### src/rtl/pio_pwm_bank.sv
// PWM bank driven by a toggle-committed command word from a software GPIO port.
// Duty changes are double-buffered and only take effect at a period wrap.
module pio_pwm_bank #(
  parameter int NUM_CH  = 8,
  parameter int PRESC_W = 16
) (
  input  logic              clk_in_clk,
  input  logic              reset_reset_n,
  input  logic [31:0]       cmd_word,
  output logic [NUM_CH-1:0] pwm_out,
  output logic              cmd_ack,
  output logic              period_tick,
  output logic              err
);

  localparam logic [4:0] NCH = 5'(NUM_CH);

  logic [31:0]        cmd_q;
  logic               last_tog;
  logic [7:0]         shadow [NUM_CH];
  logic [7:0]         active [NUM_CH];
  logic [NUM_CH-1:0]  en;
  logic [PRESC_W-1:0] presc;
  logic [PRESC_W-1:0] div;
  logic [7:0]         cnt;

  logic        commit;
  logic [2:0]  op;
  logic [3:0]  ch;
  logic [15:0] data;
  logic        ch_ok;
  logic        step;
  logic        wrap;
  logic        do_duty;
  logic        do_presc;
  logic        do_en;
  logic        do_clr;
  logic        do_bad;
  logic        unused_bits;

  assign commit = cmd_q[31] ^ last_tog;
  assign op     = cmd_q[30:28];
  assign ch     = cmd_q[27:24];
  assign data   = cmd_q[15:0];
  assign ch_ok  = {1'b0, ch} < NCH;

  assign unused_bits = ^{cmd_q[23:16], data};

  // >= lets a prescaler lowered below the running count recover at once
  assign step = div >= presc;
  assign wrap = step && (cnt == 8'hff);

  assign do_duty  = commit && (op == 3'd0) && ch_ok;
  assign do_presc = commit && (op == 3'd1);
  assign do_en    = commit && (op == 3'd2);
  assign do_clr   = commit && (op == 3'd3);
  assign do_bad   = commit && !(do_duty || do_presc
                                || do_en || do_clr);

  always_ff @(posedge clk_in_clk or negedge reset_reset_n) begin
    if (!reset_reset_n) begin
      cmd_q       <= '0;
      last_tog    <= 1'b0;
      cmd_ack     <= 1'b0;
      err         <= 1'b0;
      en          <= '0;
      presc       <= '0;
      div         <= '0;
      cnt         <= '0;
      period_tick <= 1'b0;
      pwm_out     <= '0;
      for (int i = 0; i < NUM_CH; i++) begin
        shadow[i] <= '0;
        active[i] <= '0;
      end
    end else begin
      cmd_q       <= cmd_word;
      period_tick <= wrap;

      for (int i = 0; i < NUM_CH; i++)
        pwm_out[i] <= en[i] && (cnt < active[i]);

      if (step) begin
        div <= '0;
        cnt <= cnt + 8'd1;
      end else begin
        div <= div + 1'b1;
      end

      // write-through keeps a duty committed on the wrap edge
      for (int i = 0; i < NUM_CH; i++) begin
        if (wrap)
          active[i] <= shadow[i];
        if (do_duty && ch == 4'(i)) begin
          shadow[i] <= data[7:0];
          if (wrap)
            active[i] <= data[7:0];
        end
      end

      if (commit) begin
        last_tog <= cmd_q[31];
        cmd_ack  <= cmd_q[31];
      end

      unique case (1'b1)
        do_presc: begin
          presc <= data[PRESC_W-1:0];
          div   <= '0;
        end
        do_en:   en  <= data[NUM_CH-1:0];
        do_clr:  err <= 1'b0;
        do_bad:  err <= 1'b1;
        default: ;
      endcase
    end
  end

endmodule

### config.mk
export PLATFORM = ihp-sg13g2
export DESIGN_NAME = pio_pwm_bank
export DESIGN_NICKNAME = d
export VERILOG_FILES = /design/src/rtl/pio_pwm_bank.sv
export SDC_FILE = /design/constraint.sdc
export NUM_CORES = 1
export LEC_CHECK = 0
export BUFFER_PORTS_ARGS = -buffer_cell sg13g2_buf_2
export CAP_MARGIN = 20
export CORE_MARGIN = 17
export CORE_UTILIZATION = 50
export DETAILED_ROUTE_END_ITERATION = 10
export GPL_ROUTABILITY_DRIVEN = 0
export PLACE_DENSITY = 0.7
export SLEW_MARGIN = 40
export SYNTH_ARGS = -nofsm -noshare
export SYNTH_HDL_FRONTEND = slang
export SYNTH_SLANG_ARGS = --single-unit
### constraint.sdc
create_clock -name clk_in_clk -period 2.6 [get_ports clk_in_clk]
set_clock_uncertainty 0.2 [all_clocks]
set_input_delay 0.13 -clock clk_in_clk [delete_from_list [all_inputs] [get_ports clk_in_clk]]
set_output_delay 0.13 -clock clk_in_clk [all_outputs]
set_load 0.05 [all_outputs]
==> results of run 1 <==
[per-layer routing]
layer   part of all wire, %  wire length [µm]  vias to the layer above  GRT usage [%]
Metal3                   43             11900                       55           11.9
Metal1                    -                 -                     3096              -
Metal5                    0                 0                        -              0
Metal4                  1.6               441                        0              0
Metal2                   55             15100                     2706           20.0
[worst max-delay path by stage]
stage,from,to,slack (ns)
final,div[2],active[26],0.38
after global routing,div[1],active[26],0.23
after CTS,div[2],active[1],0.37
after detailed placement,div[2],active[0],0.39
after global placement,div[2],active[0],0.47
after floorplan,last_tog,active[10],0.86
[synthesized netlist by cell type (7+ instances only)]
cell type | instances | area, µm²
inv_1 | 33 | 180
o21ai_1 | 34 | 308
nor2b_1 | 39 | 354
dfrbpq_1 | 211 | 10300
buf_1 | 28 | 203
buf_2 | 9 | 81.6
nand3_1 | 10 | 90.7
nand4_1 | 25 | 272
a21oi_1 | 23 | 209
nand2b_1 | 43 | 390
xnor2_1 | 15 | 218
and2_1 | 31 | 281
or2_1 | 13 | 118
a221oi_1 | 9 | 131
nor2_1 | 14 | 102
nor3_1 | 8 | 72.6
mux2_1 | 145 | 2630
nor4_1 | 7 | 76.2
xor2_1 | 11 | 160
nand2_1 | 37 | 269
[cells by family after synthesis]
kind of cell / share of synthesized area, %
compound gates: 4.67
xor+xnor: 2.23
buf+inv: 3.58
flops: 61.0
mux: 15.5
simple gates: 12.9
[stage by stage]
step / setup WS, ns / instance area, µm² / hold slack (ns) / std cells / util, %
global route: 0.231 / 19300 / 0.0416 / 905 / 57.9
detailed placement: 0.390 / 17400 / 0.0181 / 846 / 52.4
global placement: 0.471 / 17400 / 0.00988 / 846 / 52.4
CTS: 0.365 / 19300 / 0.0223 / 905 / 57.9
floorplan: 0.863 / 16900 / -0.0378 / 774 / -
finish: 0.375 / 19300 / 0.0336 / 905 / 57.9
[worst max-delay path, cell delays in order (launching register included)]
cell and delay (ns):
dfrbpq_1 0.23, xor2_1 0.14, a221oi_1 0.12, a221oi_1 0.12, o21ai_1 0.18, a21oi_2 0.14
nor4_2 0.23, buf_1 0.25, buf_1 0.27, mux2_1 0.21
[flip-flops by register name, indices dropped and copies added, names as in the netlist]
name and cells:
cnt 8, pwm_out 8, presc 16, cmd_q 24, active 64, en 8
last_tog 1, div 16, err 1, period_tick 1, shadow 64
[where the power goes]
group	internal, mW	switching [mW]
Sequential	4.74	0.120
Combinational	0.314	0.321
Clock	1.75	0.900
[placed cells by master, fill, tap and decap left out, drive strengths merged]
cell	Yosys	layout
a21o	5	5
or2	13	13
o21ai	34	34
inv	33	33
nand4	25	25
nor4	10	10
dlygate4sd3	0	25
xnor2	15	15
nand3	10	10
nand3b	6	6
and2	31	31
nand2	38	38
dfrbpq	211	211
a22oi	6	6
buf	43	149
a221oi	9	9
and3	1	1
nand2b	43	43
nor2b	39	39
mux2	145	145
xor2	11	11
a21oi	24	24
nor2	14	14
nor3	8	8
[cell type report]
cell class,instances,area share (%)
Clock buffer,34,7.44
Inverter,33,0.932
Sequential cell,211,53.7
Multi-Input combinational cell,487,31.1
Timing Repair Buffer,140,6.88
==> impl_metrics.py, run 1 <==
metrics = {
    "status": {
        "status": "finished clean",
    },
    "setup_path": {
        "r2r-end": "active[26]",
        "reg2reg_from": "div[2]",
        "crit_arrival_ns": 2.20,
        "cp-end-kind": "register",
        "reg2reg_slack_ns": 0.38,
        "cp-start-kind": "register",
        "rr_worst_depth": 9,
        "path_class": "register to register",
        "crit_fanout": 8,
        "crit_required_ns": 2.58,
    },
    "routing": {
        "route.final.wire_length_um": 27500,
        "vias": 5857,
        "detail-route-antenna-nets": 0,
        "drtIter0Drc": 231,
        "drt-pass1-iter-count": 4,
        "viasPerCell": 6.47,
        "wl_per_cell_um": 30.3,
        "drc_errors": 0,
    },
    "die": {
        "core_mm2": 0.0333,
        "nWellTaps": 0,
        "start_util_pct": 50.9,
        "die_h_um": 218,
        "num_io_pins": 45,
        "die_w_um": 218,
        "die_area_mm2": 0.0475,
        "rows": 48,
    },
    "logic_synthesis": {
        "synth_area_mm2": 0.0169,
        "syn_nets": 808,
        "synth_cell_types": 28,
        "syn_area_per_cell_um2": 21.9,
        "ys_ff_latch": 211,
        "synth-main-ff-cell": "dfrbpq_1",
        "synth-seq-area-share_pct": 61.0,
        "syn_inst": 774,
        "yosysWarnings": 1,
    },
    "cells_and_area": {
        "layout-drive-gt1-share_pct": 8.40,
        "syn_to_final_growth_pct": 13.8,
        "nets": 939,
        "fillCellCount": 1614,
        "seqCellArea_mm2": 0.0103,
        "n_antenna_cell": 0,
        "multi_input_comb_area_mm2": 0.00599,
    },
    "run": {
        "maxCapViolCount": 0,
    },
    "placement": {
        "hpwlAfterDp_um": 20000,
        "port_buffers": 36,
    },
    "clocking": {
        "cts_tree": "built",
        "post_cts_resized": 0,
        "postCtsSetupBuffers": 0,
        "cts_sinks": 211,
        "root_buffer": "buf_8",
        "numCtsBuffers": 32,
        "cts_max_path_buffers": 3,
        "htreeDepth": 2,
        "hold_buffers": 25,
        "clk_latency_ns": 0.30,
        "clk_pin_slew_ns": 0.03,
    },
    "sta": {
        "fmax_mhz": 449,
        "slew_violations": 0,
        "period_share_pct": 85.6,
        "rsz0062_at_grt": "false",
        "setup_viol": 0,
        "setup_tns_ns": 0,
        "hold_violations": 0,
        "drv_fanout": 0,
        "worst_pin_slew_ns": 0.445,
        "min_period_ns": 2.22,
        "slew_headroom_pct": 82.2,
    },
    "global_route": {
        "antenna_found_initial": 0,
        "grt_pass1_wl_um": 43600,
        "overflow": 0,
        "grt_pass1_vias": 6277,
        "grt_usage_pct": 7.75,
        "grt_max_degree": 9,
    },
    "worst_hold_path": {
        "hold_path_end": "last_tog",
        "whs_path_depth": 0,
        "hold_class": "register to register",
        "min_from": "cmd_q[31]",
    },
    "pwr": {
        "leakagePower_nw": 1020,
        "p_per_area_mw_per_mm2": 423,
        "total_power_mw": 8.14,
        "irDropWorstVdd_mv": 6.52,
    },
}
(Power assumes the default switching activity.)
==> run 2, diff against run 1 <==
==> constraint.sdc (replaced) <==
create_clock -name clk_in_clk -period 2.15 [get_ports clk_in_clk]
set_clock_uncertainty 0.2 [all_clocks]
set_input_delay 0.1075 -clock clk_in_clk [delete_from_list [all_inputs] [get_ports clk_in_clk]]
set_output_delay 0.1075 -clock clk_in_clk [all_outputs]
set_load 0.05 [all_outputs]
==> impl_metrics.py, run 2 (synthesis gave the netlist of run 1 again) <==
metrics = {
    "status": {
        "status": "finished clean",
    },
    "pwr": {
        "p_per_area_mw_per_mm2": 506,
        "leakagePower_nw": 1020,
        "irDropWorstVdd_mv": 3.82,
        "total_power_mw": 9.84,
    },
    "cells_and_area": {
        "fin_area_mm2": 0.0194,
        "final_common_cell": "dfrbpq_1",
        "nets": 948,
        "n_antenna_cell": 0,
        "final_cell_mix": "dfrbpq_1 (211), mux2_1 (145), buf_1 (72)",
        "syn_to_final_growth_pct": 14.8,
        "layout-drive-gt1-share_pct": 9.96,
        "reg.largest.list": "active: 64 flops, shadow: 64 flops, cmd_q: 24 flops",
    },
    "setup_path": {
        "path_cells": "xor2_1 > a221oi_1 > a221oi_1 > o21ai_1 > a21oi_2 > nor4_2 > buf_2 > buf_8 > mux2_1",
        "crit_arrival_ns": 1.95,
        "slowest_delay_ns": 0.25,
        "cp-end-kind": "register",
        "crit_fanout": 8,
        "timing.critical_path.mode_cell": "a221oi_1",
        "path_class": "register to register",
        "cp-start-kind": "register",
        "crit_required_ns": 2.12,
        "cp_slowest_cell": "nor4_2",
    },
    "sta": {
        "hold_violations": 0,
        "slew_headroom_pct": 87.8,
        "setup_tns_ns": 0,
        "period_share_pct": 92.1,
        "rsz0062_at_grt": "false",
        "setup_viol": 0,
        "min_period_ns": 1.98,
        "worst_pin_slew_ns": 0.306,
        "drv_fanout": 0,
        "fmax_mhz": 505,
        "whs_ns": 0.0222,
        "slew_violations": 0,
    },
    "clocking": {
        "postCtsSetupBuffers": 0,
        "numCtsBuffers": 32,
        "htreeDepth": 2,
        "clk_pin_slew_ns": 0.03,
        "clk_latency_ns": 0.30,
        "root_buffer": "buf_8",
        "cts_max_path_buffers": 3,
        "cts_sinks": 211,
        "cts_tree": "built",
    },
    "global_route": {
        "grt_max_degree": 9,
        "antenna_found_initial": 0,
        "grt_pass1_vias": 6398,
        "grt_usage_pct": 7.79,
        "grt_pass1_wl_um": 44200,
        "overflow": 0,
    },
    "routing": {
        "viasPerCell": 6.65,
        "vias": 6078,
        "drtIter0Drc": 324,
        "wl_per_cell_um": 30.2,
        "detail-route-antenna-nets": 0,
        "wl_metal3_um": 11900,
        "route.final.wire_length_um": 27600,
        "drt-pass1-iter-count": 4,
        "wl_metal2_um": 14700,
        "metal4_length_um": 969,
        "drc_errors": 0,
    },
    "placement": {
        "postPlaceCellArea_mm2": 0.0176,
        "hpwlAfterDp_um": 20400,
        "port_buffers": 36,
    },
    "run": {
        "maxCapViolCount": 0,
    },
    "die": {
        "die_area_mm2": 0.0475,
        "die_w_um": 218,
        "start_util_pct": 50.9,
        "nWellTaps": 0,
        "core_mm2": 0.0333,
        "die_h_um": 218,
        "num_io_pins": 45,
        "rows": 48,
    },
    "worst_hold_path": {
        "hold_class": "register to register",
    },
}
run 2: cell types whose count changed in the layout (fill, tap and decap cells not counted), sizes merged:
| cell | delta |
|---|---|
| buf | +9 |
run 2: stage by stage:
stage	std cells	util, %	worst slack [ns]
after detailed placement	855	52.9	0.154
after global routing	914	58.4	0.00355
after global placement	855	52.9	0.201
final	914	58.4	0.171
after floorplan	774	-	0.413
after CTS	914	58.4	0.127
run 2: final timing paths:
kind,startpoint,endpoint,slack [ns],cells after the start
worst max-delay path,div[2],active[5],0.17,9
worst min-delay path,cmd_q[31],last_tog,0.02,0
worst max register to register,div[2],active[5],0.17,9
worst min register to register,cmd_q[31],last_tog,0.02,0
max in group asynchronous,reset_reset_n,shadow[38],0.87,5
min in group asynchronous,reset_reset_n,shadow[15],0.24,2
run 2: worst max-delay path: cells and delay by family (launching register included):
kind / cells / cell delay, ns
xor+xnor: 1 / 0.13
flops: 1 / 0.22
simple gates: 1 / 0.25
compound gates: 4 / 0.54
buf+inv: 2 / 0.36
mux: 1 / 0.16
run 2: what timing repair did:
item,CTS,global route
endpoints found under the setup margin,0,8
gates resized for setup,0,1
hold buffers,25,0
endpoints found under the hold margin,27,0
run 2: where the power goes:
| part | total [mW] | internal, mW | switching (mW) |
|---|---|---|---|
| Clock | 3.20 | 2.12 | 1.08 |
| Sequential | 5.88 | 5.73 | 0.151 |
| Combinational | 0.756 | 0.380 | 0.376 |
| Total | 9.84 | 8.23 | 1.61 |
run 2: cell type report:
type	instances	area (µm²)
inverter	33	180
timing repair buffer	149	1500
multi-input combinational	487	5990
clock buffer	34	1430
sequential	211	10300
fill	1571	13800
run 2: layer usage:
metal | global-route usage (%) | up-vias | part of all wire, %
Metal1 | - | 3114 | -
Metal2 | 20.1 | 2806 | 53
Metal3 | 11.9 | 151 | 43
Metal4 | 0.0370 | 7 | 3.5
Metal5 | 0 | - | 0.14
==> run 3, diff against run 2 <==
--- a/config.mk
+++ b/config.mk
@@ -7,11 +7,14 @@
 export LEC_CHECK = 0
 export BUFFER_PORTS_ARGS = -buffer_cell sg13g2_buf_2
 export CAP_MARGIN = 20
+export CELL_PAD_IN_SITES_DETAIL_PLACEMENT = 0
+export CELL_PAD_IN_SITES_GLOBAL_PLACEMENT = 1
 export CORE_MARGIN = 17
 export CORE_UTILIZATION = 50
 export DETAILED_ROUTE_END_ITERATION = 10
 export GPL_ROUTABILITY_DRIVEN = 0
-export PLACE_DENSITY = 0.7
+export PLACE_DENSITY_LB_ADDON = 0.1
+export RECOVER_POWER = 25
 export SLEW_MARGIN = 40
 export SYNTH_ARGS = -nofsm -noshare
 export SYNTH_HDL_FRONTEND = slang
==> impl_metrics.py, run 3 (synthesis gave the netlist of run 1 again) <==
metrics = {
    "sta": {
        "period_share_pct": 90.5,
        "slew_headroom_pct": 88.4,
        "slew_violations": 0,
        "worst_pin_slew_ns": 0.290,
        "whs_ns": 0.0177,
        "drv_fanout": 0,
        "min_period_ns": 1.95,
        "setup_tns_ns": 0,
        "setup_slack_ns": 0.204,
        "rsz0062_at_grt": "false",
        "setup_viol": 0,
        "fmax_mhz": 514,
        "hold_violations": 0,
    },
    "cells_and_area": {
        "fin_area_mm2": 0.0194,
        "final_common_cell": "dfrbpq_1",
        "stdcell_count": 916,
        "n_antenna_cell": 0,
        "fillCellCount": 1652,
        "final_cell_mix": "dfrbpq_1 (211), mux2_1 (145), buf_1 (86)",
        "layout-drive-gt1-share_pct": 8.62,
        "syn_to_final_growth_pct": 14.3,
        "nets": 950,
        "reg.largest.list": "active: 64 flops, shadow: 64 flops, cmd_q: 24 flops",
    },
    "setup_path": {
        "crit_required_ns": 2.13,
        "crit_fanout": 8,
        "cp-start-kind": "register",
        "cp-end-kind": "register",
        "reg2reg_slack_ns": 0.20,
        "path_class": "register to register",
        "crit_arrival_ns": 1.93,
    },
    "run": {
        "maxCapViolCount": 0,
    },
    "die": {
        "num_io_pins": 45,
        "core_mm2": 0.0333,
        "start_util_pct": 50.9,
        "nWellTaps": 0,
        "die_w_um": 218,
        "die_area_mm2": 0.0475,
        "rows": 48,
        "die_h_um": 218,
    },
    "clocking": {
        "numCtsBuffers": 32,
        "cts_sinks": 211,
        "hold_buffers": 25,
        "clk_pin_slew_ns": 0.03,
        "clk_latency_ns": 0.30,
        "root_buffer": "buf_8",
        "cts_tree": "built",
        "htreeDepth": 2,
        "cts_max_path_buffers": 3,
        "post_cts_resized": 0,
        "postCtsSetupBuffers": 0,
    },
    "pwr": {
        "p_per_area_mw_per_mm2": 508,
        "intPower_mw": 8.22,
        "irDropWorstVdd_mv": 9.50,
        "p_seq_share_pct": 59.8,
        "sw_frac_of_total_pct": 16.3,
        "leakagePower_nw": 1000,
        "p_clk_share_pct": 32.7,
        "switching_power_mw": 1.60,
        "combinationalPowerShare_pct": 7.6,
    },
    "routing": {
        "detail-route-antenna-nets": 0,
        "drc_errors": 0,
        "wl_metal3_um": 11500,
        "drtIter0Drc": 202,
        "wl_per_cell_um": 29.1,
        "drt-pass1-iter-count": 4,
        "metal4_length_um": 357,
        "vias": 5808,
        "route.final.wire_length_um": 26600,
        "viasPerCell": 6.34,
        "wl_metal2_um": 14800,
    },
    "global_route": {
        "grt_max_degree": 9,
        "grt_pass1_wl_um": 42900,
        "antenna_found_initial": 0,
        "grt_usage_pct": 7.55,
        "overflow": 0,
        "grt_pass1_vias": 6366,
    },
    "status": {
        "status": "finished clean",
    },
    "placement": {
        "dpl.cell_count": 857,
        "postPlaceCellArea_mm2": 0.0176,
        "hpwlAfterDp_um": 19900,
        "port_buffers": 36,
        "dp_slack_ns": 0.180,
    },
    "worst_hold_path": {
        "hold_class": "register to register",
    },
}
[run 3: cell count changes in the layout (fill, tap and decap cells not counted), sizes merged]
cell	before	now
buf	158	160
[run 3: critical path: stages, from the launching register on]
cell	delay (ns)
dfrbpq_1	0.22
xnor2_1	0.11
nand4_1	0.20
nor4_2	0.21
a21oi_2	0.13
nor4_2	0.17
buf_2	0.19
buf_1	0.21
mux2_1	0.21
[run 3: final timing paths]
path	startpoint	to	depth (start not counted)
setup / recovery	div[10]	active[20]	8
hold / removal	cmd_q[31]	last_tog	0
setup reg to reg	div[10]	active[20]	8
hold reg to reg	cmd_q[31]	last_tog	0
max in group asynchronous	reset_reset_n	active[56]	6
min in group asynchronous	reset_reset_n	active[38]	2
[run 3: metrics by stage]
step	utilization (%)	total power [mW]
after floorplan	-	6.39
after global placement	52.8	6.61
after detailed placement	52.8	6.64
after CTS	58.4	9.88
after global routing	58.2	10.1
final	58.2	9.83
[run 3: layout make-up]
type | instances | area, µm² | area share (%)
flip-flops and latches | 211 | 10300 | 53.4
repair buffers | 151 | 1420 | 7.34
inverters | 33 | 180 | 0.928
clock buffers | 34 | 1430 | 7.40
multi-input cells | 487 | 5990 | 30.9
[run 3: per-layer routing]
metal / track usage, % / up-vias / part of all wire, %
Metal5: 0 / - / 0
Metal4: 0 / 0 / 1.3
Metal3: 12.0 / 66 / 43
Metal2: 19.0 / 2634 / 56
Metal1: - / 3108 / -
[run 3: power groups by stage]
stage,Combinational [mW],Clock [mW],Sequential [mW]
floorplan,0.531,0,5.86
global placement,0.699,0,5.91
detailed placement,0.723,0,5.92
CTS,0.758,3.25,5.87
global route,0.836,3.39,5.90
finish,0.745,3.21,5.87
